===== config.mk =====
export PLATFORM = ihp-sg13g2
export DESIGN_NAME = lfsr_cipher_n
export DESIGN_NICKNAME = d
export VERILOG_FILES = /design/src/rtl/lfsr_cipher_pkg.sv /design/src/rtl/lfsr_cipher_n_core.sv /design/src/rtl/lfsr_cipher_n.sv
export SDC_FILE = /design/constraint.sdc
export NUM_CORES = 1
export LEC_CHECK = 0
export BUFFER_PORTS_ARGS = -buffer_cell sg13g2_buf_2
export CAP_MARGIN = 0
export CORE_AREA = 20 20 163 166
export DETAILED_ROUTE_END_ITERATION = 8
export DIE_AREA = 0 0 183 186
export GPL_TIMING_DRIVEN = 0
export PLACE_DENSITY = 0.63
export SYNTH_ARGS = -nofsm -noshare
export SYNTH_HDL_FRONTEND = slang
export SYNTH_SLANG_ARGS = --single-unit
export TNS_END_PERCENT = 100

===== constraint.sdc =====
create_clock -name clk -period 3.2 [get_ports clk]
set_input_delay 0.8 -clock clk [delete_from_list [all_inputs] [get_ports clk]]
set_output_delay 0.8 -clock clk [all_outputs]
set_load 0.005 [all_outputs]

===== src/rtl/lfsr_cipher_pkg.sv =====
// ============================================================================
// lfsr_cipher_pkg : shared FSM encoding and default tap masks for lfsr_cipher_n
// Revision 1.0
// ============================================================================
`default_nettype none

package lfsr_cipher_pkg;

  typedef enum logic [1:0] {
    IDLE  = 2'd0,
    RUN   = 2'd1,
    DRAIN = 2'd2
  } fsm_e;

  localparam logic [7:0]  TAPS_8  = 8'hB8;
  localparam logic [15:0] TAPS_16 = 16'hB400;

endpackage

`default_nettype wire


===== src/rtl/lfsr_cipher_n_core.sv =====
// ============================================================================
// lfsr_core : Fibonacci LFSR state with seed load and STEPS-shift advance
// Revision 1.0
// ============================================================================
`default_nettype none

module lfsr_core #(
  parameter int LFSR_W = 16,
  parameter int STEPS  = 1,
  parameter int DATA_W = 8
) (
  input  logic              clk,
  input  logic              reset,
  input  logic              load,
  input  logic [LFSR_W-1:0] load_value,
  input  logic              advance,
  input  logic [LFSR_W-1:0] tap_mask,
  output logic [DATA_W-1:0] ks_word
);

  logic [LFSR_W-1:0] r_state;
  logic [LFSR_W-1:0] w_chain [0:STEPS];

  assign w_chain[0] = r_state;

  // Unrolled shift chain so several steps complete in one accepted word.
  for (genvar s = 0; s < STEPS; s++) begin : g_step
    assign w_chain[s+1] = {w_chain[s][LFSR_W-2:0], ^(w_chain[s] & tap_mask)};
  end

  always_ff @(posedge clk) begin
    if (reset) begin
      r_state <= '0;
    end else if (load) begin
      r_state <= load_value;
    end else if (advance) begin
      r_state <= w_chain[STEPS];
    end
  end

  assign ks_word = r_state[DATA_W-1:0];

endmodule

`default_nettype wire


===== src/rtl/lfsr_cipher_n.sv =====
// ============================================================================
// lfsr_cipher_n : valid/ready LFSR stream cipher with optional bounded messages
// Revision 1.0
// ============================================================================
`default_nettype none

module lfsr_cipher_n
  import lfsr_cipher_pkg::*;
#(
  parameter int DATA_W = 8,
  parameter int LFSR_W = 16,
  parameter int STEPS  = 1,
  parameter int LEN_W  = 16
) (
  input  logic              clk,
  input  logic              reset,
  input  logic [LFSR_W-1:0] key,
  input  logic [LFSR_W-1:0] tap_mask,
  input  logic [LEN_W-1:0]  msg_len,
  input  logic              start,
  input  logic              stop,
  input  logic [DATA_W-1:0] in_data,
  input  logic              in_valid,
  output logic              in_ready,
  output logic [DATA_W-1:0] out_data,
  output logic              out_valid,
  input  logic              out_ready,
  output logic              out_last,
  output logic              busy
);

  fsm_e              r_fsm;
  fsm_e              w_fsm_nxt;
  logic              r_valid;
  logic [DATA_W-1:0] r_data;
  logic              r_last;
  logic [LEN_W-1:0]  r_count;
  logic [LFSR_W-1:0] r_taps;
  logic [LEN_W-1:0]  r_len;

  logic              w_start;
  logic              w_in_ready;
  logic              w_xfer;
  logic              w_last_word;
  logic [DATA_W-1:0] w_ks;
  logic [LFSR_W-1:0] w_seed;

  // The start cycle never accepts, so a start in RUN cannot swallow a word.
  assign w_start     = start & ~stop;
  assign w_in_ready  = (r_fsm == RUN) & (~r_valid | out_ready) & ~stop & ~start;
  assign w_xfer      = in_valid & w_in_ready;
  assign w_last_word = (r_len != '0) && (r_count == r_len - LEN_W'(1));
  assign w_seed      = (key == '0) ? LFSR_W'(1) : key;

  lfsr_core #(
    .LFSR_W (LFSR_W),
    .STEPS  (STEPS),
    .DATA_W (DATA_W)
  ) u_core (
    .clk        (clk),
    .reset      (reset),
    .load       (w_start),
    .load_value (w_seed),
    .advance    (w_xfer),
    .tap_mask   (r_taps),
    .ks_word    (w_ks)
  );

  always_ff @(posedge clk) begin
    if (reset) r_fsm <= IDLE;
    else       r_fsm <= w_fsm_nxt;
  end

  always_comb begin
    w_fsm_nxt = r_fsm;
    if (stop) begin
      w_fsm_nxt = IDLE;
    end else if (start) begin
      w_fsm_nxt = RUN;
    end else begin
      case (r_fsm)
        IDLE:    w_fsm_nxt = IDLE;
        RUN:     if (w_xfer && w_last_word) w_fsm_nxt = DRAIN;
        DRAIN:   if (r_valid && out_ready)  w_fsm_nxt = IDLE;
        default: w_fsm_nxt = IDLE;
      endcase
    end
  end

  always_ff @(posedge clk) begin
    if (reset) begin
      r_valid <= 1'b0;
      r_data  <= '0;
      r_last  <= 1'b0;
      r_count <= '0;
      r_taps  <= '0;
      r_len   <= '0;
    end else if (stop) begin
      r_valid <= 1'b0;
      r_data  <= '0;
      r_last  <= 1'b0;
    end else if (start) begin
      r_valid <= 1'b0;
      r_data  <= '0;
      r_last  <= 1'b0;
      r_count <= '0;
      r_taps  <= tap_mask;
      r_len   <= msg_len;
    end else if (w_xfer) begin
      r_valid <= 1'b1;
      r_data  <= in_data ^ w_ks;
      r_last  <= w_last_word;
      r_count <= r_count + LEN_W'(1);
    end else if (r_valid && out_ready) begin
      r_valid <= 1'b0;
      r_last  <= 1'b0;
    end
  end

  assign in_ready  = w_in_ready;
  assign out_data  = r_data;
  assign out_valid = r_valid & ~stop;
  assign out_last  = r_last;
  assign busy      = (r_fsm != IDLE);

endmodule

`default_nettype wire


==> flow_metrics.tcl, run 1 <==
set metrics [dict create \
    outcome "finished, violations left" \
    violations "max-fanout violations" \
    tritoncts "built" \
    reg2reg_from "r_fsm[0]" \
    pwr-share-seq_pct 51.8 \
    tap_cells 0 \
    io_pins 74 \
    drive_above_1_share_pct 14.6 \
    syn2layout_area_growth_pct 26.7 \
    slowest_delay_ns 0.15 \
    drv_fanout 1 \
    rsz0062_at_grt "false" \
    synthCells 517 \
    drt-initial-drc-count 198 \
    worst_setup_path_end_kind "primary output" \
    sw_frac_of_total_pct 16.7 \
    hpwl_um 13200 \
    diodes 0 \
    hold_start "r_taps[14]" \
    antenna_found_initial 0 \
    critPathLaunch "start" \
    slew_headroom_pct 89.3 \
    fin_crit_ns 2.02 \
    syn_avg_cell_area_um2 15.4 \
    max_cap_viol_count 0 \
    ir_drop_mv 2.82 \
    critPathArrivalTime_ns 1.22 \
    syn-cell-area_um2 7960 \
    grt_pass1_wl_um 25800 \
    worst-path-stages 4 \
    grt_max_degree 17 \
    die_w_um 183 \
    path_delay_family "simple AND/OR/NAND/NOR gates" \
    ant_nets 0 \
    fp-row-count 37 \
    start_util_pct 39.9 \
    reg2reg_depth 9 \
    cts_inserted_buffers 17 \
    crit_chain "buf_2, nor2_1, and3_1, buf_2" \
    hp-class "flip-flop to flip-flop" \
    ys_types 32 \
    dieArea_um2 34000 \
    yosysSeqAreaShare_pct 46.8 \
    clk_latency_ns 0.30 \
    path_buf_inv 2 \
    ys_seq_elements 76 \
    clockBufferDepth 2 \
    wl_per_cell_um 22.9 \
    die_y_um 186 \
    p_per_area_nw_per_um2 256 \
    crit_fanout 6 \
    timing.fmax_mhz 496 \
    utilization_pct 50.6 \
    ys_top_cells_by_area "dfrbpq_1 47%, nand2_1 8.1%, nor2_1 6.7%" \
    clock-skew-final_ns 0.00665 \
    ctsResizeCount 0 \
    tns_ns 0 \
    grt_pass1_vias 3965 \
    final_nets 767 \
    r2r_slack_ns 1.71 \
    finalWirelength_um 16200 \
    yosysTopAreaCell "dfrbpq_1" \
    postCtsSetupBuffers 0 \
    crit_type "primary input to primary output" \
    crit_end "in_ready" \
    firstDrtPassIters 4 \
    clockPowerShare_pct 41.3 \
    viasPerCell 5.31 \
    post-route-drc-count 0 \
    grt_use_total_pct 6.70 \
    combPwrFrac_pct 6.9 \
    tightest_slew_ns 0.267 \
    p_leak_nw 659 \
    path_clk_slew_ns 0.03 \
    ys_warn_count 1 \
    p_switching_w 0.000431 \
    period_share_pct 63.0 \
    hold_viol_final 0 \
    start_kind "primary input" \
    finalSetupViolations 0 \
    place_congestion 0.498 \
    slew_viol_final 0 \
    ctsHtreeMaxLevel 4 \
    cts_sinks 76 \
    crit_top_cell "buf_2" \
    port_buffers 71 \
    cts_root_buf "buf_8" \
    routed-via-count 3756 \
    cp_slowest_cell "and3_1" \
    p_int_w 0.00216 \
    synth_top_area_share_pct 46.8 \
    cts_hold_repair.buffers 0 \
    r2r_end "out_data[7]" \
    core_um2 19900 \
    cp_data_required_time_ns 2.40 \
    overflow 0 \
]
-- cells in the mapped netlist --
cell type / instances
a22oi_1: 2
or3_1: 1
and4_1: 1
nand2b_1: 8
buf_4: 3
tiehi: 1
a21oi_1: 48
and2_1: 3
and3_1: 4
nor3_2: 1
a221oi_1: 2
nor2b_1: 9
nand3_1: 16
nor4_1: 5
o21ai_1: 10
nand3b_1: 2
nand2_1: 89
nand4_1: 14
or4_1: 1
a21o_1: 1
dfrbpq_1: 76
nor4_2: 4
mux2_1: 20
nor3_1: 25
buf_1: 29
xor2_1: 16
xnor2_1: 33
buf_8: 1
buf_2: 6
nor2_1: 73
inv_1: 11
or2_1: 2
-- worst reg2reg max path: stages, from the launching register on --
cell and delay [ns]:
dfrbpq_1 0.19, nor2b_1 0.16, nand4_1 0.13, buf_1 0.14
buf_1 0.10, buf_1 0.17, buf_2 0.13, buf_1 0.16
a21oi_1 0.13, nor2_1 0.06
-- power by group through the flow --
stage                     Clock (W)  Sequential (W)  Combinational (W)
after global placement            0         0.00135           0.000167
after global routing        0.00113         0.00134           0.000201
final                       0.00107         0.00134           0.000178
after floorplan                   0         0.00135           0.000116
after CTS                   0.00109         0.00134           0.000178
after detailed placement          0         0.00135           0.000177
-- layer usage --
layer	GRT usage, %	routed length, um	vias up
Metal5	0	0	-
Metal4	0.0672	187	0
Metal3	10.1	6900	47
Metal2	17.5	9080	1630
Metal1	-	-	2079
-- registers in the layout, indices dropped and copies added, names as in the netlist --
name	cells
out_data	8
out_last	1
r_count	16
r_fsm	2
r_len	16
r_taps	16
r_valid	1
u_core.r_state	16
-- logic make-up after synthesis --
| family | after synthesis | synth area share, % |
|---|---|---|
| compound gates | 63 | 7.41 |
| xor+xnor | 49 | 8.93 |
| buf+inv | 50 | 4.92 |
| flops | 76 | 46.8 |
| mux | 20 | 4.56 |
| other cells | 1 | 0.0912 |
| simple gates | 258 | 27.3 |
-- worst min-delay path by stage --
| stage | depth (start not counted) | end | slack [ns] |
|---|---|---|---|
| finish | 2 | r_taps[14] | 0.30 |
| global route | 2 | r_taps[3] | 0.31 |
| CTS | 2 | r_taps[0] | 0.30 |
| detailed placement | 2 | r_taps[14] | 0.29 |
| global placement | 2 | out_last | 0.29 |
| floorplan | 2 | out_last | 0.28 |
-- stage by stage --
step	worst slack, ns	hold slack, ns	power [W]	area (um2)	cells
detailed placement	1.02	0.293	0.00153	9320	686
floorplan	1.32	0.277	0.00146	8510	592
CTS	1.17	0.302	0.00261	10100	707
finish	1.18	0.298	0.00259	10100	707
global route	1.14	0.313	0.00267	10100	707
global placement	1.18	0.290	0.00152	9150	663
-- layout by cell type (no fill, tap or decap), drive strengths merged --
master and count:
nand3b 2, or2 2, a22oi 2, a21oi 48
nor2b 9, o21ai 10, nand2 89, tiehi 76
nor3 26, nand2b 8, and3 4, and4 1
or3 1, a21o 1, nor4 9, nor2 73
xnor2 33, or4 1, nand4 14, a221oi 2
xor2 16, nand3 16, mux2 20, buf 150
inv 15, and2 3, dfrbpq 76
-- final cells by class --
cell class,instances,area (um2)
inverter,11,59.9
tie,76,552
timing repair buffer,94,811
sequential,76,3720
clock inverter,4,21.8
buffer,39,332
fill,1202,9850
multi-input combinational,390,3840
clock buffer,17,749
(Power assumes the default switching activity.)
==> run 2, diff against run 1 <==
Settings changed: ABC_AREA set to 1, CORE_AREA 20 20 163 166 to 20 20 159 162, DIE_AREA 0 0 183 186 to 0 0 179 182, PLACE_DENSITY 0.63 to 0.64.
Clock period 3.2 ns to 2.1 ns, I/O delays scaled along.
==> flow_metrics.tcl, run 2 <==
set metrics [dict create \
    outcome "finished, violations left" \
    violations "max-fanout violations" \
    tritoncts "built" \
    ctsHtreeMaxLevel 4 \
    cts_inserted_buffers 17 \
    core_um2 18900 \
    p_per_area_nw_per_um2 409 \
    ys_types 24 \
    period_share_pct 87.4 \
    die_y_um 182 \
    synth_top_cells_by_count "76 x dfrbpq_1, 65 x a21oi_1, 59 x nand2_1" \
    cts_hold_repair.buffers 0 \
    viasPerCell 5.24 \
    critPathArrivalTime_ns 2.01 \
    wl_per_cell_um 22.3 \
    path_clk_slew_ns 0.03 \
    overflow 0 \
    antenna_found_initial 0 \
    port_buffers 73 \
    fin_crit_ns 1.84 \
    grt_pass1_vias 3935 \
    cp_data_required_time_ns 2.28 \
    max_cap_viol_count 0 \
    synth_mux_area_share_pct 1.44 \
    ys_top_cells_by_area "dfrbpq_1 49%, a21oi_1 7.8%, xnor2_1 6.7%" \
    cts_root_buf "buf_8" \
    path_buf_inv 1 \
    drv_fanout 1 \
    routed-via-count 3723 \
    yosysMostFrequentCell "dfrbpq_1" \
    num-fill-cells 1153 \
    synth_simple_gate_area_share_pct 21.3 \
    clockBufferDepth 2 \
    syn2layout_area_growth_pct 28.8 \
    p_leak_nw 609 \
    synth_compound_area_share_pct 14.4 \
    diodes 0 \
    synth_top_area_share_pct 49.1 \
    syn-cell-area_um2 7580 \
    tap_cells 0 \
    hp-class "flip-flop to flip-flop" \
    grt_use_total_pct 6.82 \
    synth_xor_area_share_pct 7.28 \
    tns_ns 0 \
    hpwl_um 12700 \
    cp_slowest_cell "dfrbpq_1" \
    finalWirelength_um 15800 \
    tightest_slew_ns 0.234 \
    place_congestion 0.531 \
    grt_pass1_wl_um 25000 \
    dieArea_um2 32600 \
    finalSetupViolations 0 \
    final_cell_mix "76 x dfrbpq_1, 76 x tiehi, 74 x buf_2, 65 x a21oi_1, 61 x inv_1" \
    drive_above_1_share_pct 14.3 \
    ys_seq_elements 76 \
    clock-skew-final_ns 0.0135 \
    ys_warn_count 1 \
    yosysTopAreaCell "dfrbpq_1" \
    post-route-drc-count 0 \
    fp-row-count 36 \
    final_nets 771 \
    slew_viol_final 0 \
    r2r_slack_ns 0.26 \
    firstDrtPassIters 4 \
    start_util_pct 40.1 \
    crit_type "flip-flop to flip-flop" \
    timing.fmax_mhz 545 \
    crit_chain "nor2_2, nand3_1, nor3_1, nand3_1, nor3_1, nand3_1, nand2_1, nand2_1, nand2_1, nand3_1, nor3_2, nand3_1, buf_4, nand2_2, a21oi_2" \
    crit_fanout 5 \
    drt-initial-drc-count 147 \
    ir_drop_mv 3.83 \
    synth_flop_cell "dfrbpq_1" \
    clk_latency_ns 0.30 \
    die_w_um 179 \
    crit_top_cell "nand3_1" \
    worst_setup_path_end_kind "flip-flop" \
    io_pins 74 \
    hold_viol_final 0 \
    yosysSeqAreaShare_pct 49.1 \
    syn_avg_cell_area_um2 14.7 \
    ant_nets 0 \
    synth_comb_area_leader "simple AND/OR/NAND/NOR gates" \
    path_delay_family "simple AND/OR/NAND/NOR gates" \
    slew_headroom_pct 90.7 \
    synthCells 516 \
    slowest_delay_ns 0.22 \
    start_kind "flip-flop" \
    grt_max_degree 17 \
    utilization_pct 51.7 \
    cts_sinks 76 \
]
-- run 2: cell types whose count changed after synthesis, sizes merged, moves of 7 or more --
cell,before,now
xor2,16,3
nor2,73,58
nand2,89,60
mux2,20,6
nor2b,9,18
a21oi,48,67
nor3,26,33
buf,39,23
o21ai,10,52
nand4,14,5
inv,11,58
-- run 2: worst min-delay path: cells and delay by family (launching register included) --
kind | cells | cell delay, ns
and+or+nand+nor | 1 | 0.04
AOI/OAI and AO/OA | 1 | 0.04
DFF | 1 | 0.17
-- run 2: metrics by stage --
step | cell area (um2) | std cells | worst slack, ns | power [W] | hold WS, ns
after global placement | 8790 | 664 | -0.142 | 0.00236 | 0.282
after CTS | 9720 | 708 | 0.151 | 0.00402 | 0.296
final | 9760 | 711 | 0.264 | 0.00399 | 0.291
after floorplan | 8120 | 591 | 0.372 | 0.00227 | 0.270
after detailed placement | 8950 | 687 | -0.145 | 0.00238 | 0.289
after global routing | 9760 | 711 | -0.00364 | 0.00413 | 0.315
-- run 2: cells by family after synthesis --
family                 count (synthesis)
AO/OA/AOI/OAI                        119
XOR/XNOR                              38
buffers and inverters                 81
flip-flops                            76
multiplexers                           6
other                                  1
AND/OR/NAND/NOR                      195
-- run 2: final cells by class --
cell class	count	area, um2	area share (%)
Sequential cell	76	3720	38.1
Multi-Input combinational cell	358	3370	34.5
Tie cell	76	552	5.65
Clock inverter	4	21.8	0.223
Timing Repair Buffer	99	860	8.81
Clock buffer	17	749	7.68
Buffer	23	167	1.71
Inverter	58	318	3.25
-- run 2: timing repair --
item | 4_1_cts | 5_1_grt
gates resized for setup | 0 | 1
endpoints found under the setup margin | 0 | 3
setup buffers | 0 | 3
-- run 2: final timing paths --
| check | from | to | depth (start not counted) |
|---|---|---|---|
| max | r_len[1] | r_fsm[0] | 15 |
| min | r_count[14] | r_count[14] | 2 |
| max reg2reg | r_len[1] | r_fsm[0] | 15 |
| min reg2reg | r_count[14] | r_count[14] | 2 |
-- run 2: layer usage --
metal | up-vias | routed length (um) | track usage (%)
Metal2 | 1590 | 8900 | 17.3
Metal5 | - | 7 | 0
Metal1 | 2068 | - | -
Metal3 | 63 | 6650 | 10.6
Metal4 | 2 | 275 | 0
-- run 2: power breakdown --
group	switching, W	internal, W
clock	0.000482	0.00114
combinational	0.000171	0.000130
sequential	0.0000304	0.00203
total	0.000683	0.00331
==> run 3, diff against run 2 <==
Settings changed: CTS_BUF_LIST set to sg13g2_buf_8.
==> flow_metrics.tcl, run 3 (synthesis results as in run 2) <==
set metrics [dict create \
    outcome "finished, violations left" \
    violations "max-fanout violations" \
    drv_fanout 1 \
    wl_metal2_um 8830 \
    hpwl_um 12700 \
    worst_slack_ns 0.249 \
    start_util_pct 40.1 \
    grt_max_degree 17 \
    finalWirelength_um 15800 \
    viasPerCell 5.24 \
    wl_metal4_um 310 \
    place_congestion 0.531 \
    clockBufferDepth 2 \
    die_y_um 182 \
    grt_pass1_wl_um 24800 \
    cts_inserted_buffers 17 \
    crit_fanout 4 \
    crit_type "primary input to flip-flop" \
    io_pins 74 \
    antenna_found_initial 0 \
    cts_root_buf "buf_8" \
    tightest_slew_ns 0.238 \
    max_cap_viol_count 0 \
    critPathLaunch "stop" \
    fin_crit_ns 1.85 \
    overflow 0 \
    rsz0062_at_grt "false" \
    drive_above_1_share_pct 14.3 \
    critPathArrivalTime_ns 1.96 \
    wl_per_cell_um 22.2 \
    p_leak_nw 619 \
    worst_setup_path_end_kind "flip-flop" \
    final_nets 771 \
    ir_drop_mv 5.83 \
    hold_start "r_count[14]" \
    slew_headroom_pct 90.5 \
    reg2reg_from "r_len[1]" \
    path_clk_slew_ns 0.03 \
    period_share_pct 88.1 \
    wl_metal3_um 6660 \
    tritoncts "built" \
    grt_pass1_vias 3918 \
    fp-row-count 36 \
    clk_latency_ns 0.23 \
    grt_use_total_pct 6.77 \
    timing.fmax_mhz 540 \
    routed-via-count 3729 \
    clock-skew-final_ns 0.00669 \
    multi_input_area_um2 3370 \
    dieArea_um2 32600 \
    placed_area_um2 8950 \
    post-route-drc-count 0 \
    r2r_slack_ns 0.25 \
    syn2layout_area_growth_pct 24.2 \
    ant_nets 0 \
    pre_cts_ws_ns -0.145 \
    ctsHtreeMaxLevel 4 \
    firstDrtPassIters 4 \
    finalSetupViolations 0 \
    p_per_area_nw_per_um2 355 \
    start_kind "primary input" \
    total_power_w 0.00335 \
    slew_viol_final 0 \
    drt-initial-drc-count 159 \
    die_w_um 179 \
    cts_sinks 76 \
    core_um2 18900 \
    seqCellArea_um2 3720 \
    num-fill-cells 1181 \
    final_cell_mix "76 x dfrbpq_1, 76 x tiehi, 74 x buf_2, 65 x a21oi_1, 61 x inv_1" \
    hp-class "flip-flop to flip-flop" \
    postLayoutCellArea_um2 9410 \
    port_buffers 73 \
    cp_data_required_time_ns 2.21 \
    hold_viol_final 0 \
    diodes 0 \
    tap_cells 0 \
]
==> run 3: path summary, 6_finish.rpt <==
| path | cells past startpoint | to |
|---|---|---|
| setup reg to reg | 15 | r_fsm[0] |
| setup / recovery | 18 | r_fsm[0] |
| hold reg to reg | 2 | r_count[14] |
| hold / removal | 2 | r_count[14] |
==> run 3: critical path, cell delays in order <==
cell	delay [ns]
buf_2	0.07
nor2_1	0.06
nand2_1	0.08
nor3_2	0.17
nand2_1	0.09
nor2_1	0.07
nand2_1	0.05
nor2_1	0.06
nand2_1	0.06
nor2_1	0.06
nand3_1	0.08
nor2b_1	0.07
nand3_1	0.12
nor3_2	0.10
nand3_1	0.11
buf_4	0.10
nand2_2	0.03
a21oi_2	0.04
==> run 3: where the power goes <==
part           switching (W)  total (W)  internal (W)
Combinational       0.000171   0.000301      0.000130
Sequential         0.0000302    0.00206       0.00203
Clock               0.000388   0.000982      0.000594
Total               0.000589    0.00335       0.00276
==> run 3: area by class of cell <==
class / count / share of cell area [%]
Buffer: 23 / 1.77
Clock buffer: 17 / 4.26
Clock inverter: 4 / 0.231
Timing Repair Buffer: 99 / 9.14
Sequential cell: 76 / 39.6
Multi-Input combinational cell: 358 / 35.8
Tie cell: 76 / 5.86
Inverter: 58 / 3.37
==> run 3: what timing repair did <==
item,4_1_cts,5_1_grt
gates resized for setup,0,1
setup buffers,0,3
setup endpoints to repair,0,3
hold buffers,0,0
==> run 3: per-stage QoR <==
stage	hold WS (ns)	std cells	utilization (%)	setup TNS (ns)
after floorplan	0.270	591	-	0
after global placement	0.282	664	46.5	-0.397
after detailed placement	0.289	687	47.4	-0.418
after CTS	0.297	708	49.7	0
after global routing	0.316	711	49.9	0
final	0.291	711	49.9	0
==> run 3: per-layer routing <==
| layer | vias up | share of wire [%] | GRT usage (%) |
|---|---|---|---|
| Metal5 | - | 0 | 0 |
| Metal4 | 0 | 2.0 | 0 |
| Metal3 | 65 | 42 | 10.6 |
| Metal2 | 1604 | 56 | 17.1 |
| Metal1 | 2060 | - | - |
